==> src/rtl/avalon_frame_writer.sv <==
// Turns a 24-bit SOP/EOP pixel stream into 32-bit writes, one word per pixel.
// Also checks framing: short, long and restarted frames set a sticky error flag.
//
//   state | meaning
//   ------+-------------------------------------------------------------
//   IDLE  | waiting for a beat with sop; beats without sop are dropped
//   RECV  | inside a frame; each beat is written to the next pixel slot
//   DROP  | long frame overflowed; beats are discarded until eop or sop
module avalon_frame_writer #(
    parameter int          N         = 640,
    parameter int          M         = 480,
    parameter logic [31:0] BASE_ADDR = 32'h0000_0000
) (
    input  logic        Clk,
    input  logic        Reset_n,
    input  logic        Enable,
    input  logic [23:0] Sink_data,
    input  logic        Sink_valid,
    input  logic        Sink_sop,
    input  logic        Sink_eop,
    output logic        Sink_ready,
    output logic [31:0] Wr_address,
    output logic [31:0] Wr_writedata,
    output logic        Wr_write,
    input  logic        Wr_waitrequest,
    output logic        Frame_done,
    output logic [15:0] Frame_count,
    output logic        Err_flag,
    input  logic        Err_clear
);

    localparam int FRAME_PIXELS = M * N;
    localparam int CW           = (FRAME_PIXELS > 1) ? $clog2(FRAME_PIXELS) : 1;
    localparam logic [CW-1:0] LAST_IDX = CW'(FRAME_PIXELS - 1);

    typedef enum logic [1:0] {IDLE, RECV, DROP} state_t;

    state_t        state, state_nxt;
    logic [CW-1:0] count, count_nxt, idx;
    logic          accept, wr_accept, wr_load, good_end, err_set;
    logic          wr_last;

    assign Sink_ready = Enable && (!Wr_write || !Wr_waitrequest);
    assign accept     = Sink_valid && Sink_ready;
    assign wr_accept  = Wr_write && !Wr_waitrequest;
    // wr_last tags the pending write as the final pixel of a good frame
    assign Frame_done = wr_accept && wr_last;

    always_ff @(posedge Clk or negedge Reset_n) begin
        if (!Reset_n) begin
            state <= IDLE;
            count <= '0;
        end else begin
            state <= state_nxt;
            count <= count_nxt;
        end
    end

    always_comb begin
        state_nxt = state;
        count_nxt = count;
        wr_load   = 1'b0;
        good_end  = 1'b0;
        err_set   = 1'b0;
        // sop always restarts at pixel 0, whatever state we are in
        idx       = Sink_sop ? '0 : count;
        if (accept) begin
            if (Sink_sop || state == RECV) begin
                wr_load = 1'b1;
                if (Sink_sop && state == RECV)
                    err_set = 1'b1;
                if (Sink_eop) begin
                    state_nxt = IDLE;
                    count_nxt = '0;
                    if (idx == LAST_IDX)
                        good_end = 1'b1;
                    else
                        err_set = 1'b1;
                end else if (idx == LAST_IDX) begin
                    state_nxt = DROP;
                    count_nxt = '0;
                    err_set   = 1'b1;
                end else begin
                    state_nxt = RECV;
                    count_nxt = idx + CW'(1);
                end
            end else if (state == DROP && Sink_eop) begin
                state_nxt = IDLE;
            end
        end
    end

    always_ff @(posedge Clk or negedge Reset_n) begin
        if (!Reset_n) begin
            Wr_write     <= 1'b0;
            Wr_address   <= BASE_ADDR;
            Wr_writedata <= '0;
            wr_last      <= 1'b0;
        end else if (wr_load) begin
            Wr_write     <= 1'b1;
            Wr_address   <= BASE_ADDR + (32'(idx) << 2);
            Wr_writedata <= {8'h00, Sink_data};
            wr_last      <= good_end;
        end else if (wr_accept) begin
            Wr_write     <= 1'b0;
            wr_last      <= 1'b0;
        end
    end

    always_ff @(posedge Clk or negedge Reset_n) begin
        if (!Reset_n) begin
            Frame_count <= '0;
            Err_flag    <= 1'b0;
        end else begin
            if (Frame_done)
                Frame_count <= Frame_count + 16'd1;
            if (err_set)
                Err_flag <= 1'b1;
            else if (Err_clear)
                Err_flag <= 1'b0;
        end
    end

endmodule

==> config.mk <==
export PLATFORM = ihp-sg13g2
export DESIGN_NAME = avalon_frame_writer
export DESIGN_NICKNAME = d
export VERILOG_FILES = /design/src/rtl/avalon_frame_writer.sv
export SDC_FILE = /design/constraint.sdc
export NUM_CORES = 1
export LEC_CHECK = 0
export BUFFER_PORTS_ARGS = -buffer_cell sg13g2_buf_2
export CORE_UTILIZATION = 53
export DETAILED_ROUTE_END_ITERATION = 8
export PLACE_DENSITY = 0.82
export SLEW_MARGIN = 30
export SYNTH_ARGS = -nofsm -noshare
export SYNTH_HDL_FRONTEND = slang
export SYNTH_SLANG_ARGS = --single-unit
export TNS_END_PERCENT = 30
==> constraint.sdc <==
create_clock -name Clk -period 1.83 [get_ports Clk]
set_input_delay 0.4575 -clock Clk [delete_from_list [all_inputs] [get_ports Clk]]
set_output_delay 0.4575 -clock Clk [all_outputs]
set_load 0.05 [all_outputs]
==> results of run 1 <==
## synthesized netlist by cell type
cell type | number | area, sq um
nor3_1 | 10 | 90.7
nand4_1 | 10 | 109
and4_1 | 4 | 58.1
nor2_1 | 12 | 87.1
or2_1 | 2 | 18.1
buf_1 | 31 | 225
a21oi_1 | 8 | 72.6
tielo | 1 | 7.26
mux2_1 | 28 | 508
and3_1 | 7 | 88.9
nand2_1 | 32 | 232
dfrbpq_1 | 83 | 4070
nor2b_1 | 5 | 45.4
nor3_2 | 4 | 65.3
o21ai_1 | 46 | 417
xnor2_1 | 11 | 160
nand3b_1 | 2 | 25.4
or4_1 | 2 | 29.0
a21o_1 | 8 | 102
or3_1 | 1 | 12.7
nor2_2 | 1 | 10.9
buf_2 | 5 | 45.4
inv_1 | 12 | 65.3
xor2_1 | 5 | 72.6
nor4_1 | 4 | 43.5
nand3_1 | 19 | 172
and2_1 | 4 | 36.3
a22oi_1 | 1 | 10.8
nand2b_1 | 14 | 127
## layer usage
metal   GRT usage (%)  part of all wire (%)  up-vias
Metal1              -                     -     1612
Metal4         0.0206                   3.1        0
Metal2           21.8                    54     1393
Metal3           12.7                    43       78
Metal5              0                     0        -
## where the power goes
group	total (uW)	switching (uW)	internal, uW
Clock	1160	477	680
Combinational	724	493	231
Sequential	2760	72.4	2690
Total	4640	1040	3600
## metrics by stage
stage	area, sq um	hold WS, ps
after floorplan	7150	280
after global placement	8050	273
after detailed placement	8050	279
after CTS	8510	289
after global routing	8510	277
final	8510	285
## how the worst max path moves through the flow
| stage | endpoint | slack (ps) |
|---|---|---|
| after floorplan | Frame_count[15] | 390 |
| after global placement | count[11] | 230 |
| after detailed placement | count[16] | 160 |
| after CTS | Frame_done | 370 |
| after global routing | count[12] | 310 |
| final | Frame_done | 390 |
## cells by family (layout without fill, tap and decap cells)
kind of cell,count (synthesis),in the layout,synth area share (%)
AO/OA/AOI/OAI,63,63,8.60
buffers and inverters,48,179,4.79
AND/OR/NAND/NOR,133,133,17.9
flip-flops,83,83,58.1
XOR/XNOR,16,16,3.32
other,1,21,0.104
multiplexers,28,28,7.25
## worst max-delay path, cell delays in order, from the launching register on
cell and delay, ps:
dfrbpq_1 210, nand3b_1 200, inv_1 90, buf_2 160
## flip-flops by register name, summed over array words and instances (netlist names)
name / flops
Wr_writedata: 24
Wr_address: 19
count: 19
Frame_count: 16
state: 2
Err_flag: 1
Wr_write: 1
wr_last: 1
## area by class of cell
type / count / share of cell area (%)
sequential: 83 / 47.8
multi-input combinational: 240 / 30.5
timing repair buffer: 137 / 13.8
clock buffer: 17 / 4.60
tie: 21 / 1.79
clock inverter: 13 / 0.831
inverter: 12 / 0.767
## cell usage in the layout (no fill, tap or decap)
| cell | synthesis | layout |
|---|---|---|
| or3_1 | 1 | 1 |
| nor2_1 | 12 | 12 |
| o21ai_1 | 46 | 46 |
| buf_1 | 31 | 39 |
| xnor2_1 | 11 | 11 |
| dfrbpq_1 | 83 | 83 |
| a22oi_1 | 1 | 1 |
| or4_1 | 2 | 2 |
| buf_8 | 0 | 16 |
| a21oi_1 | 8 | 8 |
| and2_1 | 4 | 4 |
| nand3_1 | 19 | 19 |
| nand3b_1 | 2 | 2 |
| inv_1 | 12 | 25 |
| and3_1 | 7 | 7 |
| mux2_1 | 28 | 28 |
| xor2_1 | 5 | 5 |
| nand2b_1 | 14 | 14 |
| nor4_1 | 4 | 4 |
| buf_2 | 5 | 98 |
| nor2_2 | 1 | 1 |
| tielo | 1 | 21 |
| nand4_1 | 10 | 10 |
| nor2b_1 | 5 | 5 |
| nor3_2 | 4 | 4 |
| or2_1 | 2 | 2 |
| nand2_1 | 32 | 32 |
| buf_4 | 0 | 1 |
| and4_1 | 4 | 4 |
| nor3_1 | 10 | 10 |
| a21o_1 | 8 | 8 |
==> results.ini, run 1 <==
[detailed_routing]
num_vias=3083
wl_per_cell_um=25.6
wl_um=13400
wl_metal2_um=7180
drt_iter0_drc=176
drc=0
via_per_inst=5.89
firstDrtPassIters=4
wl_metal4_um=412
wl_metal3_um=5820
postRouteAntennaNets=0

[die]
dieArea_sq_um=22500
die_w_um=150
io_pins=116
core_sq_um=13000
initial_utilization_pct=54.1
die-height_um=150
std_cell_rows=30
nWellTaps=0

[critical_path]
timing.rr.start=count[1]
cp_max_fo=4
ff2ff_setup_slack_ps=440
path_class=reg -> out
cp.required_ps=1370
rr_worst_depth=5
start_kind=flop
r2r-end=count[13]
cp_data_arrival_time_ps=990
critPathLaunch=Wr_write
end_kind=output port

[sta]
fmaxAchievable_mhz=693
rsz0062_at_grt=no
slew-limit-headroom_pct=88.4
skew_ps=4.53
report.final.slew_viol_count=0
fin_tns_setup_ps=0
tightest_slew_ps=290
fin_crit_sh_pct=78.8
setup_violations=0
period_minus_slack_ps=1440
drv_fanout=1
finalHoldViolations=0
worst_slack_ps=387

[yosys]
syn-instance-count=372
ys_ff_latch=83
syn-cell-area_sq_um=7000
ys.warnings.count=1
ys_types=29
syn_avg_cell_area_sq_um=18.8
ys_seq_area_share_pct=58.1

[clock_tree]
cts_max_path_buffers=2
hold_buffers=0
cts_setup_buffers=0
post_cts_resized=0
clk_latency_ps=340
cts_sinks=83
htreeDepth=4
path_clk_slew_ps=30
cts_tree=built
cts_root_buf=buf_4
cts_inserted_buffers=17

[place]
port_buffers=94
dpl.cell_count=493
dpl.hpwl_um=10600
gp_congestion=0.541
place_ws_ps=163

[global_routing]
grt.total_usage_pct=8.40
grt_pass1_wl_um=21100
antenna_found_initial=0
grt_max_degree=17
first_global_vias=3184
overflow=0

[final_layout]
multiInputGateArea_sq_um=2590
fillers=627
final_core_util_pct=65.7
antenna_cells=0
seqCellArea_sq_um=4070
final_layout_size_suffix_gt1_share_pct=22.9
final_cells=523
area_growth_pct=21.6
nNetsFinal=544

[run_status]
status=finished with violations
violations=fanout limit

[pwr]
ir_worst_vdd_mv=6.25
pwr_density_cell_nw_per_um2=545
power.leakage_uw=0.332
totalPowerFinal_uw=4640

[hold_path]
hold_path.startpoint=Wr_address[16]
hold_depth=2
holdPathEnd=Wr_address[16]
holdCritPathClass=reg -> reg

[job]
max-cap-violations=0

Note: power is estimated with default switching activity, not from simulation.
==> inputs of run 2 (changes only) <==
--- a/config.mk
+++ b/config.mk
@@ -6,9 +6,9 @@
 export NUM_CORES = 1
 export LEC_CHECK = 0
 export BUFFER_PORTS_ARGS = -buffer_cell sg13g2_buf_2
-export CORE_UTILIZATION = 53
+export CORE_UTILIZATION = 48
 export DETAILED_ROUTE_END_ITERATION = 8
-export PLACE_DENSITY = 0.82
+export PLACE_DENSITY = 0.78
 export SLEW_MARGIN = 30
 export SYNTH_ARGS = -nofsm -noshare
 export SYNTH_HDL_FRONTEND = slang
==> constraint.sdc (replaced) <==
create_clock -name Clk -period 1.2 [get_ports Clk]
set_input_delay 0.3 -clock Clk [delete_from_list [all_inputs] [get_ports Clk]]
set_output_delay 0.3 -clock Clk [all_outputs]
set_load 0.05 [all_outputs]
==> results.ini, run 2 (same netlist as run 1, synthesis figures left out) <==
[die]
core_sq_um=14100  ; was 13000 sq um
io_pins=116  ; unchanged
std_cell_rows=31  ; was 30
die-height_um=156  ; was 150 um
initial_utilization_pct=49.6  ; was 54.1%
die_w_um=156  ; was 150 um
nWellTaps=0  ; unchanged
dieArea_sq_um=24300  ; was 22500 sq um

[detailed_routing]
wl_um=14400  ; was 13400 um
wl_metal4_um=439  ; was 412 um
wl_metal3_um=5920  ; was 5820 um
drc=0  ; unchanged
wl_per_cell_um=24.7  ; was 25.6 um
via_per_inst=5.60  ; was 5.89
drt_iter0_drc=160  ; was 176
wl_metal2_um=8010  ; was 7180 um
firstDrtPassIters=4  ; unchanged
postRouteAntennaNets=0  ; unchanged
num_vias=3262  ; was 3083
top_layer_used=Metal4  ; unchanged

[final_layout]
largest_reg_flops=24  ; unchanged
antenna_cells=0  ; unchanged
regMostFlops=Wr_writedata  ; unchanged
area_growth_pct=32.2  ; was 21.6%
final_cells=582  ; was 523
final_common_cell=buf_2  ; unchanged
final_layout_size_suffix_gt1_share_pct=28.4  ; was 22.9%
largest_registers=Wr_writedata (24), Wr_address (19), count (19)  ; unchanged
multiInputGateArea_sq_um=2630  ; was 2590 sq um
layout_common_cells=buf_2 (112), dfrbpq_1 (79), buf_1 (64)  ; was buf_2 (98), dfrbpq_1 (83), o21ai_1 (46)
nNetsFinal=601  ; was 544
fillers=671  ; was 627
final_core_util_pct=65.6  ; was 65.7%
seqCellArea_sq_um=4070  ; about the same

[critical_path]
r2r-end=Wr_address[4]  ; was count[13]
crit_chain=nand2_1, buf_1, and2_2, buf_8  ; was nand3b_1, inv_1, buf_2
timing.rr.start=Wr_write  ; was count[1]
cp_data_arrival_time_ps=870  ; was 990 ps
end_kind=output port  ; unchanged
path_class=reg -> out  ; unchanged
rr_worst_depth=9  ; was 5
start_kind=flop  ; unchanged
crit_path_end=Sink_ready  ; was Frame_done
cp_max_fo=4  ; unchanged
critPathLaunch=Wr_write  ; unchanged
ff2ff_setup_slack_ps=40  ; was 440 ps
cpMaxStageDelayCell=dfrbpq_2  ; was dfrbpq_1
cp.required_ps=900  ; was 1370 ps
cpPeakStageDelay_ps=200  ; was 210 ps

[place]
gp_congestion=0.496  ; was 0.541
dpl.cell_count=541  ; was 493
dpl.hpwl_um=11500  ; was 10600 um
port_buffers=94  ; unchanged
place_ws_ps=-244  ; was 163 ps

[pwr]
pwr-share-comb_pct=17.0  ; was 15.6%
ir_worst_vdd_mv=11.2  ; was 6.25 mV
p_sw_share_pct=22.3  ; was 22.4%
clock_power_share_pct=24.7  ; was 24.9%
power.leakage_uw=0.372  ; was 0.332 uW
power_switching_uw=1610  ; was 1040 uW
p_int_uw=5590  ; was 3600 uW
power_frac_seq_pct=58.3  ; was 59.5%
pwr_density_cell_nw_per_um2=777  ; was 545 nW/um^2

[sta]
drv_fanout=1  ; unchanged
period_minus_slack_ps=1170
rsz0062_at_grt=yes  ; was no
skew_ps=6.52  ; was 4.53 ps
slew-limit-headroom_pct=90.7  ; was 88.4%
fmaxAchievable_mhz=855
tightest_slew_ps=232  ; was 290 ps
worst_slack_ps=30.9  ; was 387 ps
finalHoldViolations=0  ; unchanged
report.final.slew_viol_count=0  ; unchanged
fin_crit_sh_pct=97.4
fin_tns_setup_ps=0  ; unchanged
setup_violations=0  ; unchanged

[clock_tree]
hold_buffers=0  ; unchanged
cts_inserted_buffers=17  ; unchanged
clk_latency_ps=330  ; was 340 ps
cts_sinks=83  ; unchanged
cts_max_path_buffers=2  ; unchanged
htreeDepth=4  ; unchanged
cts_tree=built  ; unchanged
path_clk_slew_ps=30  ; about the same
cts_root_buf=buf_4  ; unchanged

[global_routing]
grt_max_degree=17  ; unchanged
grt.total_usage_pct=8.00  ; was 8.40%
first_global_vias=3347  ; was 3184
antenna_found_initial=0  ; unchanged
grt_pass1_wl_um=22200  ; was 21100 um
overflow=0  ; unchanged

[job]
max-cap-violations=0  ; unchanged

[run_status]
violations=fanout limit  ; unchanged
status=finished with violations  ; unchanged

[hold_path]
holdCritPathClass=in -> reg  ; was reg -> reg
hold_depth=2  ; unchanged

==> run 2: changes by cell type in the layout (fill, tap and decap cells not counted), sizes merged <==
| cell | before | now |
|---|---|---|
| buf | 154 | 213 |
==> run 2: worst max-delay path: cells and delay by family, from the launching register on <==
kind,cells,cell delay [ps]
buf+inv,2,170
flops,1,200
simple gates,2,170
==> run 2: worst min path at each step <==
| stage | slack (ps) | end | startpoint |
|---|---|---|---|
| 6_report | 150 | Wr_writedata[8] | Sink_data[8] |
| 5_1_grt | 120 | Wr_writedata[18] | Sink_data[18] |
| 4_1_cts | 130 | Wr_writedata[8] | Sink_data[8] |
| 3_5_place_dp | 280 | Wr_address[9] | Wr_address[9] |
| 3_3_place_gp | 260 | Frame_count[15] | Frame_count[15] |
| 2_1_floorplan | 280 | wr_last | wr_last |
==> run 2: cell type report <==
type | instances | share of cell area [%]
Multi-Input combinational cell | 240 | 28.4
Clock inverter | 13 | 0.764
Sequential cell | 83 | 44.0
Tie cell | 21 | 1.65
Timing Repair Buffer | 194 | 20.0
Clock buffer | 19 | 4.39
Inverter | 12 | 0.764
==> run 2: metrics by stage <==
| stage | hold WS [ps] | cell area (sq um) | power [uW] |
|---|---|---|---|
| floorplan | 280 | 7170 | 5000 |
| global placement | 265 | 8610 | 5410 |
| detailed placement | 276 | 8620 | 5440 |
| CTS | 135 | 9140 | 7240 |
| global route | 122 | 9260 | 7460 |
| finish | 152 | 9260 | 7200 |
==> run 2: repair_timing <==
| item | CTS | global route |
|---|---|---|
| pin swaps | 3 | 8 |
| setup endpoints to repair | 7 | 19 |
| setup buffers | 1 | 9 |
| resized for setup | 9 | 5 |
==> run 2: power groups by stage <==
stage	registers, uW	logic [uW]	clock network [uW]
after floorplan	4650	346	0
after global placement	4230	1180	0
after detailed placement	4240	1200	0
after CTS	4200	1220	1820
after global routing	4220	1290	1940
final	4200	1220	1780
==> run 2: routing by layer <==
layer | track usage, % | vias to the layer above
Metal2 | 20.7 | 1458
Metal5 | 0 | -
Metal4 | 0 | 0
Metal1 | - | 1739
Metal3 | 12.3 | 65
==> inputs of run 3 (changes only) <==
--- a/config.mk
+++ b/config.mk
@@ -9,6 +9,7 @@
 export CORE_UTILIZATION = 48
 export DETAILED_ROUTE_END_ITERATION = 8
 export PLACE_DENSITY = 0.78
+export RECOVER_POWER = 50
 export SLEW_MARGIN = 30
 export SYNTH_ARGS = -nofsm -noshare
 export SYNTH_HDL_FRONTEND = slang
==> results.ini, run 3 (same netlist as run 1, synthesis figures left out) <==
[run_status]
status=finished with violations  ; unchanged
violations=fanout limit  ; unchanged

[sta]
setup_violations=0  ; unchanged
slew-limit-headroom_pct=90.8  ; was 90.7%
report.final.slew_viol_count=0  ; unchanged
rsz0062_at_grt=yes  ; unchanged
skew_ps=2.83  ; was 6.52 ps
period_minus_slack_ps=1170  ; about the same
fmaxAchievable_mhz=856  ; was 855 MHz
drv_fanout=1  ; unchanged
fin_crit_sh_pct=97.4  ; about the same
holdWs_ps=153  ; was 152 ps
finalHoldViolations=0  ; unchanged
tightest_slew_ps=232  ; about the same
worst_slack_ps=31.7  ; was 30.9 ps

[final_layout]
final_layout_size_suffix_gt1_share_pct=27.0  ; was 28.4%
layout_common_cells=buf_2 (106), dfrbpq_1 (79), buf_1 (72)  ; was buf_2 (112), dfrbpq_1 (79), buf_1 (64)
regMostFlops=Wr_writedata  ; unchanged
largest_reg_flops=24  ; unchanged
antenna_cells=0  ; unchanged
multiInputGateArea_sq_um=2630  ; unchanged
seqCellArea_sq_um=4070  ; unchanged
largest_registers=Wr_writedata (24), Wr_address (19), count (19)  ; unchanged
final_common_cell=buf_2  ; unchanged
fillers=676  ; was 671
area_growth_pct=31.7  ; was 32.2%
nNetsFinal=601  ; unchanged

[critical_path]
path_buf_inv=2  ; unchanged
crit_cells=4  ; unchanged
end_kind=output port  ; unchanged
path_class=reg -> out  ; unchanged
critPathLaunch=Wr_write  ; unchanged
crit_chain=nand2_1, buf_1, and2_2, buf_8  ; unchanged
cp_max_fo=4  ; unchanged
timing.rr.start=Wr_write  ; unchanged
cpPeakStageDelay_ps=200  ; about the same
start_kind=flop  ; unchanged
rr_worst_depth=9  ; unchanged
cpMaxStageDelayCell=dfrbpq_2  ; unchanged
crit_family=flip-flops  ; unchanged
cp.required_ps=900  ; about the same
cp_data_arrival_time_ps=870  ; about the same

[die]
std_cell_rows=31  ; unchanged
io_pins=116  ; unchanged
die-height_um=156  ; unchanged
dieArea_sq_um=24300  ; unchanged
nWellTaps=0  ; unchanged
core_sq_um=14100  ; unchanged
die_w_um=156  ; unchanged
initial_utilization_pct=49.6  ; unchanged

[clock_tree]
htreeDepth=4  ; unchanged
cts_inserted_buffers=17  ; unchanged
cts_max_path_buffers=2  ; unchanged
cts_root_buf=buf_4  ; unchanged
clk_latency_ps=330  ; about the same
cts_sinks=83  ; unchanged
cts_tree=built  ; unchanged
path_clk_slew_ps=30  ; about the same

[global_routing]
grt.total_usage_pct=8.00  ; unchanged
first_global_vias=3347  ; unchanged
overflow=0  ; unchanged
grt_pass1_wl_um=22200  ; unchanged
grt_max_degree=17  ; unchanged
antenna_found_initial=0  ; unchanged

[pwr]
p_sw_share_pct=22.4  ; was 22.3%
pwr-share-comb_pct=16.9  ; was 17.0%
power_frac_seq_pct=58.3  ; about the same
power.leakage_uw=0.372  ; about the same
p_int_uw=5580  ; was 5590 uW
pwr_density_cell_nw_per_um2=780  ; was 777 nW/um^2
power_switching_uw=1610  ; about the same
clock_power_share_pct=24.8  ; was 24.7%
ir_worst_vdd_mv=11.3  ; was 11.2 mV

[detailed_routing]
drc=0  ; unchanged
wl_um=14400  ; about the same
via_per_inst=5.60  ; about the same
firstDrtPassIters=4  ; unchanged
wl_per_cell_um=24.7  ; about the same
wl_metal3_um=5940  ; was 5920 um
wl_metal4_um=303  ; was 439 um
drt_iter0_drc=156  ; was 160
wl_metal2_um=8130  ; was 8010 um
num_vias=3259  ; was 3262
postRouteAntennaNets=0  ; unchanged

[hold_path]
holdCritPathClass=in -> reg  ; unchanged
hold_path.startpoint=Sink_data[18]  ; was Sink_data[8]
hold_depth=2  ; unchanged

[place]
gp_congestion=0.496  ; unchanged
place_ws_ps=-244  ; unchanged
port_buffers=94  ; unchanged
dpl.hpwl_um=11500  ; unchanged

[job]
max-cap-violations=0  ; unchanged

==> run 3: power by group through the flow <==
stage                     clock network (uW)  registers [uW]  logic [uW]
after floorplan                            0            4650         346
after global placement                     0            4230        1180
after detailed placement                   0            4240        1200
after CTS                               1820            4200        1220
after global routing                    1940            4220        1280
final                                   1780            4200        1210
==> run 3: repair_timing <==
| action | CTS | global route |
|---|---|---|
| hold buffers | 0 | 0 |
| setup buffers | 1 | 9 |
| endpoints found under the setup margin | 7 | 19 |
| gates resized for setup | 9 | 5 |
| pin swaps | 3 | 8 |
| endpoints found under the hold margin | 0 | 0 |
==> run 3: worst paths after layout <==
path                       slack (ps)                to
setup / recovery                   30        Sink_ready
hold / removal                    150  Wr_writedata[18]
setup reg to reg                   40     Wr_address[4]
hold reg to reg                   280     Wr_address[6]
max in group asynchronous         380    Frame_count[9]
min in group asynchronous         300    Wr_address[12]
==> run 3: metrics by stage <==
stage / cells / TNS (ps) / instance area, sq um / utilization [%] / power, uW
after floorplan: 392 / -385 / 7170 / - / 5000
after global placement: 540 / -3070 / 8610 / 61.0 / 5410
after detailed placement: 541 / -6240 / 8620 / 61.1 / 5440
after CTS: 573 / 0 / 9140 / 64.7 / 7240
after global routing: 582 / -140 / 9220 / 65.3 / 7450
final: 582 / 0 / 9220 / 65.3 / 7190
==> run 3: final cells by class <==
| cell class | count | area share (%) |
|---|---|---|
| clock buffer | 19 | 4.41 |
| timing repair buffer | 194 | 19.7 |
| multi-input combinational | 240 | 28.5 |
| tie | 21 | 1.65 |
| sequential | 83 | 44.2 |
| inverter | 12 | 0.767 |
| clock inverter | 13 | 0.767 |
==> run 3: layer usage <==
metal	part of all wire, %	GRT usage (%)	up-vias
Metal4	2.1	0	0
Metal1	-	-	1740
Metal3	41	12.3	52
Metal2	57	20.7	1467
Metal5	0	0	-
